**src/rtl/apb_regbank_slave.sv**
```systemverilog
// rtl/apb_regbank_slave.sv - APB register bank with byte strobes, RW/RO/W1C registers, wait states and SLVERR
// Optional: define APB_PROT_CHECK_EN to reject unprivileged (APB_PROT[0]=0) writes with SLVERR.
module apb_regbank_slave #(
    parameter int                             DATAWIDTH   = 32,
    parameter int                             REGSNUM     = 8,
    parameter logic [REGSNUM-1:0]             RO_MASK     = '0,
    parameter logic [REGSNUM-1:0]             W1C_MASK    = '0,
    parameter int                             WAIT_STATES = 0,
    parameter logic [DATAWIDTH*REGSNUM-1:0]   RESET_VALUE = '0,
    localparam int                            ADDR_LSB    = DATAWIDTH / 32 + 1,
    localparam int                            STRBW       = DATAWIDTH / 8,
    localparam int                            AW          = (REGSNUM > 1) ? $clog2(REGSNUM) : 1
) (
    input  logic                           APB_CLK,
    input  logic                           APB_RESETn,
    input  logic                           APB_SEL,
    input  logic                           APB_ENABLE,
    input  logic                           APB_WRITE,
    input  logic [DATAWIDTH-1:0]           APB_ADDR,
    input  logic [DATAWIDTH-1:0]           APB_WDATA,
    input  logic [STRBW-1:0]               APB_STRB,
    input  logic [2:0]                     APB_PROT,
    output logic [DATAWIDTH-1:0]           APB_RDATA,
    output logic                           APB_READY,
    output logic                           APB_SLVERR,
    output logic [DATAWIDTH*REGSNUM-1:0]   RegsDataOut,
    input  logic [DATAWIDTH*REGSNUM-1:0]   RegsDataIn,
    input  logic [DATAWIDTH*REGSNUM-1:0]   RegsSetIn,
    output logic                           beWrdOut,
    output logic                           beReadOut,
    output logic [AW-1:0]                  RegsAddrOut
);

    localparam int IW = DATAWIDTH - ADDR_LSB;

    typedef enum logic [1:0] {IDLE, SETUP, WAIT, RESP} state_t;

    state_t                 state;
    logic [3:0]             cnt;
    logic [AW-1:0]          lat_idx;
    logic                   lat_oor;
    logic                   lat_write;
    logic [DATAWIDTH-1:0]   lat_wdata;
    logic [STRBW-1:0]       lat_strb;
    logic [DATAWIDTH-1:0]   regs      [REGSNUM];
    logic [DATAWIDTH-1:0]   regs_next [REGSNUM];
    logic [DATAWIDTH-1:0]   wmask;
    logic [DATAWIDTH-1:0]   rd_val;
    logic                   ro_hit;
    logic                   prot_err;
    logic                   acc_err;
    logic                   wr_ok;
    logic                   unused_in;

`ifdef APB_PROT_CHECK_EN
    logic lat_priv;
    assign prot_err = lat_write && !lat_priv;
`else
    assign prot_err = 1'b0;
`endif

    assign unused_in = ^{APB_PROT, APB_ADDR[ADDR_LSB-1:0], RegsDataIn, RegsSetIn};

    assign acc_err = lat_oor || (lat_write && ro_hit) || prot_err;
    assign wr_ok   = (state == WAIT) && (cnt == 4'd0) && lat_write && !acc_err;

    always_comb begin
        wmask = '0;
        for (int b = 0; b < STRBW; b++) begin
            wmask[b*8 +: 8] = {8{lat_strb[b]}};
        end
    end

    always_comb begin
        ro_hit = 1'b0;
        rd_val = '0;
        for (int i = 0; i < REGSNUM; i++) begin
            if (lat_idx == AW'(i)) begin
                ro_hit = RO_MASK[i];
                rd_val = RO_MASK[i] ? RegsDataIn[i*DATAWIDTH +: DATAWIDTH] : regs[i];
            end
        end
    end

    // Core-side set pulses are ORed in after the bus clear so a coincident set survives.
    always_comb begin
        for (int i = 0; i < REGSNUM; i++) begin
            regs_next[i] = regs[i];
            if (wr_ok && lat_idx == AW'(i)) begin
                if (W1C_MASK[i]) begin
                    regs_next[i] = regs[i] & ~(lat_wdata & wmask);
                end else if (!RO_MASK[i]) begin
                    regs_next[i] = (regs[i] & ~wmask) | (lat_wdata & wmask);
                end
            end
            if (W1C_MASK[i]) begin
                regs_next[i] = regs_next[i] | RegsSetIn[i*DATAWIDTH +: DATAWIDTH];
            end
        end
    end

    always_comb begin
        for (int i = 0; i < REGSNUM; i++) begin
            RegsDataOut[i*DATAWIDTH +: DATAWIDTH] = RO_MASK[i] ? RegsDataIn[i*DATAWIDTH +: DATAWIDTH] : regs[i];
        end
    end

    always_ff @(posedge APB_CLK or negedge APB_RESETn) begin
        if (!APB_RESETn) begin
            state       <= IDLE;
            cnt         <= '0;
            lat_idx     <= '0;
            lat_oor     <= 1'b0;
            lat_write   <= 1'b0;
            lat_wdata   <= '0;
            lat_strb    <= '0;
`ifdef APB_PROT_CHECK_EN
            lat_priv    <= 1'b0;
`endif
            APB_RDATA   <= '0;
            APB_READY   <= 1'b0;
            APB_SLVERR  <= 1'b0;
            beWrdOut    <= 1'b0;
            beReadOut   <= 1'b0;
            RegsAddrOut <= '0;
            for (int i = 0; i < REGSNUM; i++) begin
                regs[i] <= RO_MASK[i] ? '0 : RESET_VALUE[i*DATAWIDTH +: DATAWIDTH];
            end
        end else begin
            for (int i = 0; i < REGSNUM; i++) begin
                regs[i] <= regs_next[i];
            end
            APB_READY  <= 1'b0;
            APB_SLVERR <= 1'b0;
            beWrdOut   <= 1'b0;
            beReadOut  <= 1'b0;
            case (state)
                IDLE: begin
                    if (APB_SEL && !APB_ENABLE) begin
                        lat_idx     <= APB_ADDR[AW+ADDR_LSB-1:ADDR_LSB];
                        lat_oor     <= (APB_ADDR[DATAWIDTH-1:ADDR_LSB] >= IW'(REGSNUM));
                        lat_write   <= APB_WRITE;
                        lat_wdata   <= APB_WDATA;
                        lat_strb    <= APB_STRB;
`ifdef APB_PROT_CHECK_EN
                        lat_priv    <= APB_PROT[0];
`endif
                        RegsAddrOut <= APB_ADDR[AW+ADDR_LSB-1:ADDR_LSB];
                        state       <= SETUP;
                    end
                end
                SETUP: begin
                    if (APB_ENABLE) begin
                        cnt   <= WAIT_STATES[3:0];
                        state <= WAIT;
                    end
                end
                WAIT: begin
                    if (cnt != 4'd0) begin
                        cnt <= cnt - 4'd1;
                    end else begin
                        APB_READY  <= 1'b1;
                        APB_SLVERR <= acc_err;
                        beWrdOut   <= lat_write && !acc_err;
                        beReadOut  <= !lat_write && !acc_err;
                        APB_RDATA  <= (lat_write || acc_err) ? '0 : rd_val;
                        state      <= RESP;
                    end
                end
                default: begin
                    state <= IDLE;
                end
            endcase
        end
    end

endmodule

```
**config.mk**
```make
export PLATFORM = asap7
export DESIGN_NAME = apb_regbank_slave
export DESIGN_NICKNAME = d
export VERILOG_FILES = /design/src/rtl/apb_regbank_slave.sv
export SDC_FILE = /design/constraint.sdc
export NUM_CORES = 1
export LEC_CHECK = 0
export BUFFER_PORTS_ARGS = -buffer_cell BUFx4_ASAP7_75t_R
export CAP_MARGIN = 15
export CORE_ASPECT_RATIO = 0.75
export CORE_MARGIN = 1.5
export CORE_UTILIZATION = 23
export CORNER = BC
export CTS_CLUSTER_SIZE = 28
export DETAILED_ROUTE_END_ITERATION = 12
export HOLD_SLACK_MARGIN = 8.0
export PLACE_DENSITY = 0.51
export REMOVE_ABC_BUFFERS = 1
export SLEW_MARGIN = 20
export SYNTH_ARGS = -nofsm -noshare
export SYNTH_HDL_FRONTEND = slang
export SYNTH_SLANG_ARGS = --single-unit
```
**constraint.sdc**
```tcl
# times in ps, capacitances in fF
create_clock -name APB_CLK -period 610 [get_ports APB_CLK]
set_clock_uncertainty 5 [all_clocks]
set_input_delay 91.5 -clock APB_CLK [delete_from_list [all_inputs] [get_ports APB_CLK]]
set_output_delay 91.5 -clock APB_CLK [all_outputs]
set_load 2 [all_outputs]
```
======== After elaboration in Yosys (flattened, before gate mapping) ========
Index checks and enable logic that the tools add are counted.
cells by class
  multiplexer cells ....................... 24
  magnitude comparators ................... 1
  $add $sub $neg .......................... 1
  bitwise logic cells ..................... 19
  reductions and logical operators ........ 27
  equal/unequal tests ..................... 13
operators with widths
  operator             number
  $and 32x32->32       9
  $mux 32              9
  $or 32x32->32        8
  $not 32->32          1
  $ge 30x4->1 const B  1
  $logic_and 1x1->1    14
  $eq 3x3->1 const B   4
  $mux 1               8
  $mux 4               2
  $pmux 4 s2           1
  $eq 3x2->1 const B   2
  $mux 2               3
  $ne 2x2->1 const B   3
  $pmux 2 s3           1
  $reduce_and 3->1     2
  $logic_not 4->1      1
  $reduce_and 2->1     2
  $reduce_bool 4->1    1
  $sub 4x1->4 const B  1
  $eq 3x1->1 const B   1
  $logic_not 1->1      3
  $logic_not 3->1      1
  $eq 2x1->1 const B   1
  $eq 2x2->1 const B   1
  5 further kinds      5
word-level totals
  logic and storage cells ................. 105
  register bits ........................... 339
  output and inout port bits .............. 295

======== Depth between registers and ports, before layout ========
Gate-level depths: netlist of run 1.
  word-level depth ........................ 10
  mapped depth ............................ 10
  depth with buffers taken out ............ 6

======== Worst setup path before layout of run 1 ========
OpenSTA, ideal clock, no wires.
  kind .................................... register to register
  from .................................... reg cnt[0]
  to ...................................... reg regs, in the netlist RegsDataOut[64]
  required time ........................... 590.3 ps
  clock period less this slack ............ 236.4 ps
  setup time .............................. 14.7 ps
  slack ................................... 373.6 ps
  path buffers ............................ 3
  arrival ................................. 216.8 ps
  stages on the path, launching flop included .. 9
  cell sequence ........................... DFFASRHQNx1 > NAND2x2 > OR5x2 > INVx3 > BUFx3 > AND3x1 > BUFx3 > BUFx3 > OA21x2
between the ends
  longest elaborated chain between the ends .. 5
RTL lines
  what                            RTL line  RTL
  start, declared                 39        logic [3:0] cnt;
  start signal, assigned          154       cnt <= WAIT_STATES[3:0];
  start signal, assigned          160       cnt <= cnt - 4'd1;
  $logic_not 4->1                 65        assign wr_ok = (state == WAIT) && (cnt == 4'd0) && lat_write && !acc_err;
  $logic_and 1x1->1 (3 in a row)  65
  $logic_and 1x1->1               89        if (wr_ok && lat_idx == AW'(i)) begin
  end signal, assigned by index   127       regs[i] <= RO_MASK[i] ? '0 : RESET_VALUE[i*DATAWIDTH +: DATAWIDTH];
  end signal, assigned by index   131       regs[i] <= regs_next[i];
  end, declared                   45        logic [DATAWIDTH-1:0] regs [REGSNUM];
No other way between the ends.
A chain may end at the register's enable or synchronous reset.

==> results.toml, run 1 <==
[floorplan]
core_sq_um = 1080
start_util_pct = 23.1
die_y_microns = 31.5
io_pins = 883
die_w_microns = 41.0
die_area_sq_um = 1290
rows = 105

[logic_synthesis]
netlist_area_sq_um = 249
syn_inst = 1781
ys.flop_type = "DFFASRHQNx1"
yosysUniqueCellTypes = 30
yosysWarnings = 1
ys_seq_area_share_pct = 51.6
postSynthAreaPerCell_sq_um = 0.140
postSynthRegisterBits = 339
synthArstFlopShare_pct = 100

[place]
gp_congestion = 0.554
placed_cell_area_sq_um = 297
place_inst = 2604
hpwlAfterDp_mm = 5.99
portBuffers = 365

[sta]
period_minus_slack_ps = 473
fmax_ghz = 2.12
setup_tns_ps = 0
fin_crit_sh_pct = 77.5
setup_violations = 0
slew_headroom_pct = 36.6
rsz0062_at_grt = "no"
finalHoldViolations = 0
final-max-slew-violation-count = 0
timing.hold.ws_ps = 17.9
worstMarginPinSlew_ps = 203

[layout]
fin_area_sq_um = 306
layout.nets = 2953
syn2layout_area_growth_pct = 22.8
final_common_cell = "BUFx4"
finalNonFillerCells = 2641
drive_gt1_share_pct = 31.3
insertedDiodeCount = 0
final_cell_mix = "BUFx4, DFFASRHQNx1, TIEHIx1, INVx1, NAND2x1"

[run]
drv_cap = 0

[route]
vias = 19200
dr.pass1.iters = 4
detail_route.vias_per_cell = 7.27
wl_per_cell_microns = 3.33
drc = 0
wirelength_mm = 8.79
drt_iter0_drc = 458
ant_nets = 0

[clock_tree]
root_buffer = "BUFx8"
ctsLongestPathBuffers = 3
clock-sinks = 339
post-cts-setup-buffers = 0
cts_tree = "done"
ctsHtreeMaxLevel = 1
clkTransAtPathRegs_ps = 13
cts-resized-gates = 0
ctsHoldBuffers = 0
clk_latency_ps = 73
numCtsBuffers = 21

[setup_path]
cp_data_arrival_time_ps = 376
crit_chain = "INVx1, BUFx6f, BUFx4"
end_kind = "output port"
slowest_delay_ps = 100
path_delay_family = "buffers and inverters"
cp_slowest_cell = "DFFASRHQNx1"
crit_type = "flop to output port"
crit_fanout = 21
worst-path-buf-inv = 3
critPathRequiredTime_ps = 514
worstSetupStartpointType = "flop"

[grt]
gr-total-overflow = 0
grt_pass1_vias = 16800
grt_pass1_wl_mm = 12.1
grtUsageTotal_pct = 7.90
grt_max_degree = 110

[outcome]
outcome = "finished, final reports clean"

[power_and_ir_drop]
powerDensity_nw_per_um2 = 7540
irDropWorstVdd_uv = 2730
report.power.total_uw = 2310
cellLeakagePower_uw = 0.177

[worst_hold_path]
worstHoldPathType = "input port to asynchronous set/reset pin"
==> area by class of cell <==
type | count | area, sq um
multi-input cells | 969 | 93.4
clock inverters | 9 | 1.04
repair buffers | 382 | 39.3
well taps | 263 | 7.67
tie cells | 339 | 14.8
clock buffers | 27 | 7.41
inverters | 313 | 13.7
flip-flops and latches | 339 | 129
fillers | 4984 | 770
==> per-layer routing <==
metal / global-route usage [%] / up-vias / routed length (microns)
M3: 16.5 / 1330 / 4320
M2: 17.6 / 11000 / 3310
M5: 1.85 / 2 / 395
M6: 0 / 0 / 0
M1: - / 6547 / -
M4: 2.40 / 324 / 767
M7: 0 / - / 0
==> worst register-to-register path, stage by stage, from the launching register on <==
cell	delay, ps
DFFASRHQNx1	100
INVx1	108
BUFx6f	43
OR3x1	66
OR5x1	43
NAND2x1	10
OA21x2	17
==> Yosys cell counts, types with 3 or more instances <==
| cell | count | area [sq um] |
|---|---|---|
| OR3x1 | 40 | 3.50 |
| DFFASRHQNx1 | 339 | 129 |
| BUFx2 | 88 | 6.42 |
| AND4x1 | 8 | 0.816 |
| BUFx4f | 5 | 0.583 |
| OAI21x1 | 4 | 0.467 |
| OR2x2 | 32 | 2.80 |
| BUFx3 | 61 | 5.34 |
| AO21x1 | 73 | 6.39 |
| NAND2x1 | 292 | 25.5 |
| OAI22x1 | 3 | 0.437 |
| BUFx12f | 3 | 0.787 |
| AO32x1 | 116 | 13.5 |
| OA21x2 | 261 | 26.6 |
| AND3x1 | 37 | 3.24 |
| OR5x1 | 4 | 0.467 |
| OR4x1 | 8 | 0.816 |
| INVx1 | 312 | 13.6 |
| AND2x2 | 19 | 1.66 |
| NOR2x1 | 60 | 5.25 |
| OA211x2 | 3 | 0.350 |
| AND3x4 | 3 | 0.612 |
==> kinds of logic after synthesis <==
kind of cell	synth area share, %
AND/OR/NAND/NOR	18.1
flip-flops	51.6
other	0.0176
buffers and inverters	10.9
AO/OA/AOI/OAI	19.4
==> report_power, final <==
| part | leakage [uW] | internal, uW | switching, uW |
|---|---|---|---|
| sequential | 0.0344 | 660 | 203 |
| clock | 0.00799 | 351 | 332 |
| combinational | 0.135 | 292 | 468 |
==> metrics by stage <==
step | utilization, % | setup slack, ps
after global routing | 28.4 | 108
after floorplan | - | -14.4
after CTS | 28.4 | 126
after detailed placement | 27.6 | 202
final | 28.4 | 137
after global placement | 27.6 | 205
==> final timing paths <==
kind | slack [ps] | from | end | cells past startpoint
min | 18 | APB_RESETn | RegsDataOut[80]$_DFFE_PN0P_ | 1
max reg2reg | 200 | lat_idx[2]$_DFFE_PN0P_ | RegsDataOut[39]$_DFFE_PN0P_ | 6
max in group asynchronous | 429 | APB_RESETn | lat_wdata[2]$_DFFE_PN0P_ | 3
min reg2reg | 34 | APB_RDATA[30]$_DFFE_PN0P_ | APB_RDATA[30]$_DFFE_PN0P_ | 1
max | 137 | lat_idx[2]$_DFFE_PN0P_ | RegsAddrOut[2] | 3
min in group APB_CLK | 30 | APB_WDATA[27] | lat_wdata[27]$_DFFE_PN0P_ | 2
==> flip-flops by register name, summed over array words and instances (netlist names) <==
register	flops
APB_RDATA	32
APB_READY	1
APB_SLVERR	1
RegsDataOut	256
beReadOut	1
beWrdOut	1
cnt	4
lat_idx	3
lat_oor	1
lat_strb	4
lat_wdata	32
lat_write	1
state	2
Note: power is estimated with default switching activity, not from simulation.
==> run 2, diff against run 1 <==
--- a/config.mk
+++ b/config.mk
@@ -14,7 +14,7 @@
 export CTS_CLUSTER_SIZE = 28
 export DETAILED_ROUTE_END_ITERATION = 12
 export HOLD_SLACK_MARGIN = 8.0
-export PLACE_DENSITY = 0.51
+export PLACE_DENSITY = 0.53
 export REMOVE_ABC_BUFFERS = 1
 export SLEW_MARGIN = 20
 export SYNTH_ARGS = -nofsm -noshare
==> constraint.sdc (replaced) <==
# times in ps, capacitances in fF
create_clock -name APB_CLK -period 423 [get_ports APB_CLK]
set_clock_uncertainty 5 [all_clocks]
set_input_delay 63.45 -clock APB_CLK [delete_from_list [all_inputs] [get_ports APB_CLK]]
set_output_delay 63.45 -clock APB_CLK [all_outputs]
set_load 2 [all_outputs]
==> results.toml, run 2 (synthesized netlist as in run 1, its figures left out) <==
[sta]
setup_violations = 0
setup_tns_ps = 0
fmax_ghz = 2.82
layout_setup_ws_ps = 68.9
rsz0062_at_grt = "no"
finalHoldViolations = 0
slew_headroom_pct = 50.3
fin_crit_sh_pct = 83.7
timing.hold.ws_ps = 13.3
final-max-slew-violation-count = 0
period_minus_slack_ps = 354
worstMarginPinSlew_ps = 159

[route]
wirelength_mm = 8.77
dr.pass1.iters = 4
drt_iter0_drc = 391
vias = 19100
ant_nets = 0
detail_route.vias_per_cell = 7.08
drc = 0
wl_per_cell_microns = 3.26

[layout]
final_common_cell = "BUFx4"
layout.nets = 3005
largest_reg_flops = 256
syn2layout_area_growth_pct = 24.3
insertedDiodeCount = 0
drive_gt1_share_pct = 32.7
fill_cells = 5131
final_cell_mix = "BUFx4, DFFASRHQNx1, TIEHIx1, INVx1, NAND2x1"

[grt]
grtUsageTotal_pct = 7.87
grt_max_degree = 77
grt_pass1_wl_mm = 11.9
gr-total-overflow = 0
grt_pass1_vias = 16100

[setup_path]
crit_type = "flop to output port"
cp_data_arrival_time_ps = 286
critPathRequiredTime_ps = 355
end_kind = "output port"
worstSetupStartpointType = "flop"
crit_fanout = 12

[power_and_ir_drop]
p_sw_share_pct = 43.3
p_sw_uw = 1450
p_seq_share_pct = 37.1
power_frac_comb_pct = 33.8
report.power.total_uw = 3340
p_int_uw = 1890
irDropWorstVdd_uv = 4980
cellLeakagePower_uw = 0.180
clkPwrFrac_pct = 29.1
powerDensity_nw_per_um2 = 10800

[clock_tree]
ctsLongestPathBuffers = 3
root_buffer = "BUFx8"
numCtsBuffers = 21
ctsHtreeMaxLevel = 1
cts_tree = "done"
clock-sinks = 339
clk_latency_ps = 74
post-cts-setup-buffers = 0
cts-resized-gates = 0
clkTransAtPathRegs_ps = 15

[floorplan]
core_sq_um = 1080
die_area_sq_um = 1290
io_pins = 883
rows = 105
die_w_microns = 41.0
die_y_microns = 31.5
start_util_pct = 23.1

[place]
pre_cts_ws_ps = 88.5
portBuffers = 365
hpwlAfterDp_mm = 6.07
gp_congestion = 0.566

[outcome]
outcome = "finished, final reports clean"

[worst_hold_path]
worstHoldPathType = "input port to flop"

[run]
drv_cap = 0
-- run 2: cell count changes in the layout (fill, tap and decap cells not counted), sizes merged --
cell / change
BUF: +55
CKINVDC: -1
INV: -3
-- run 2: final timing paths --
path	startpoint	to	depth (start not counted)	slack (ps)
max in group asynchronous	APB_RESETn	RegsDataOut[27]$_DFFE_PN0P_	6	244
min in group asynchronous	APB_RESETn	RegsDataOut[180]$_DFFE_PN0P_	4	20
worst max-delay path	lat_idx[0]$_DFFE_PN0P_	RegsAddrOut[0]	3	69
worst max register to register	lat_idx[0]$_DFFE_PN0P_	RegsDataOut[54]$_DFFE_PN0P_	4	86
worst min-delay path	APB_WDATA[27]	lat_wdata[27]$_DFFE_PN0P_	3	13
worst min register to register	APB_RDATA[31]$_DFFE_PN0P_	APB_RDATA[31]$_DFFE_PN0P_	1	34
-- run 2: critical path, stage by stage, from the launching register on --
cell	delay [ps]
DFFASRHQNx1	74
INVx1	53
BUFx3	40
BUFx4	32
-- run 2: timing repair --
action	CTS	global route
hold buffers	35	5
endpoints found under the hold margin	91	8
endpoints found under the setup margin	0	0
-- run 2: power groups by stage --
stage	clock [uW]	combinational [uW]	sequential (uW)
floorplan	0	652	1290
global placement	0	1120	1270
detailed placement	0	1130	1270
CTS	984	1130	1250
global route	1020	1190	1260
finish	972	1130	1240
-- run 2: layout make-up --
type	count	area, sq um	area share, %
Clock buffer	30	7.57	2.44
Clock inverter	5	0.525	0.170
Multi-Input combinational cell	969	93.4	30.2
Sequential cell	339	129	41.5
Tie cell	339	14.8	4.79
Inverter	313	13.7	4.44
Timing Repair Buffer	434	43.4	14.0
Tap cell	263	7.67	2.48
-- run 2: through the flow --
step	area (sq um)	cells	utilization, %
3_5_place_dp	298	2616	27.7
5_1_grt	310	2692	28.8
2_1_floorplan	250	1960	-
3_3_place_gp	298	2616	27.7
4_1_cts	309	2686	28.7
6_report	310	2692	28.8
-- run 2: per-layer routing --
metal,vias to the layer above,GRT usage [%],wire [microns]
M3,1198,15.8,4190
M6,0,0,0
M7,-,0,0
M5,0,1.73,346
M1,6650,-,-
M4,272,2.85,840
M2,11000,18.1,3400
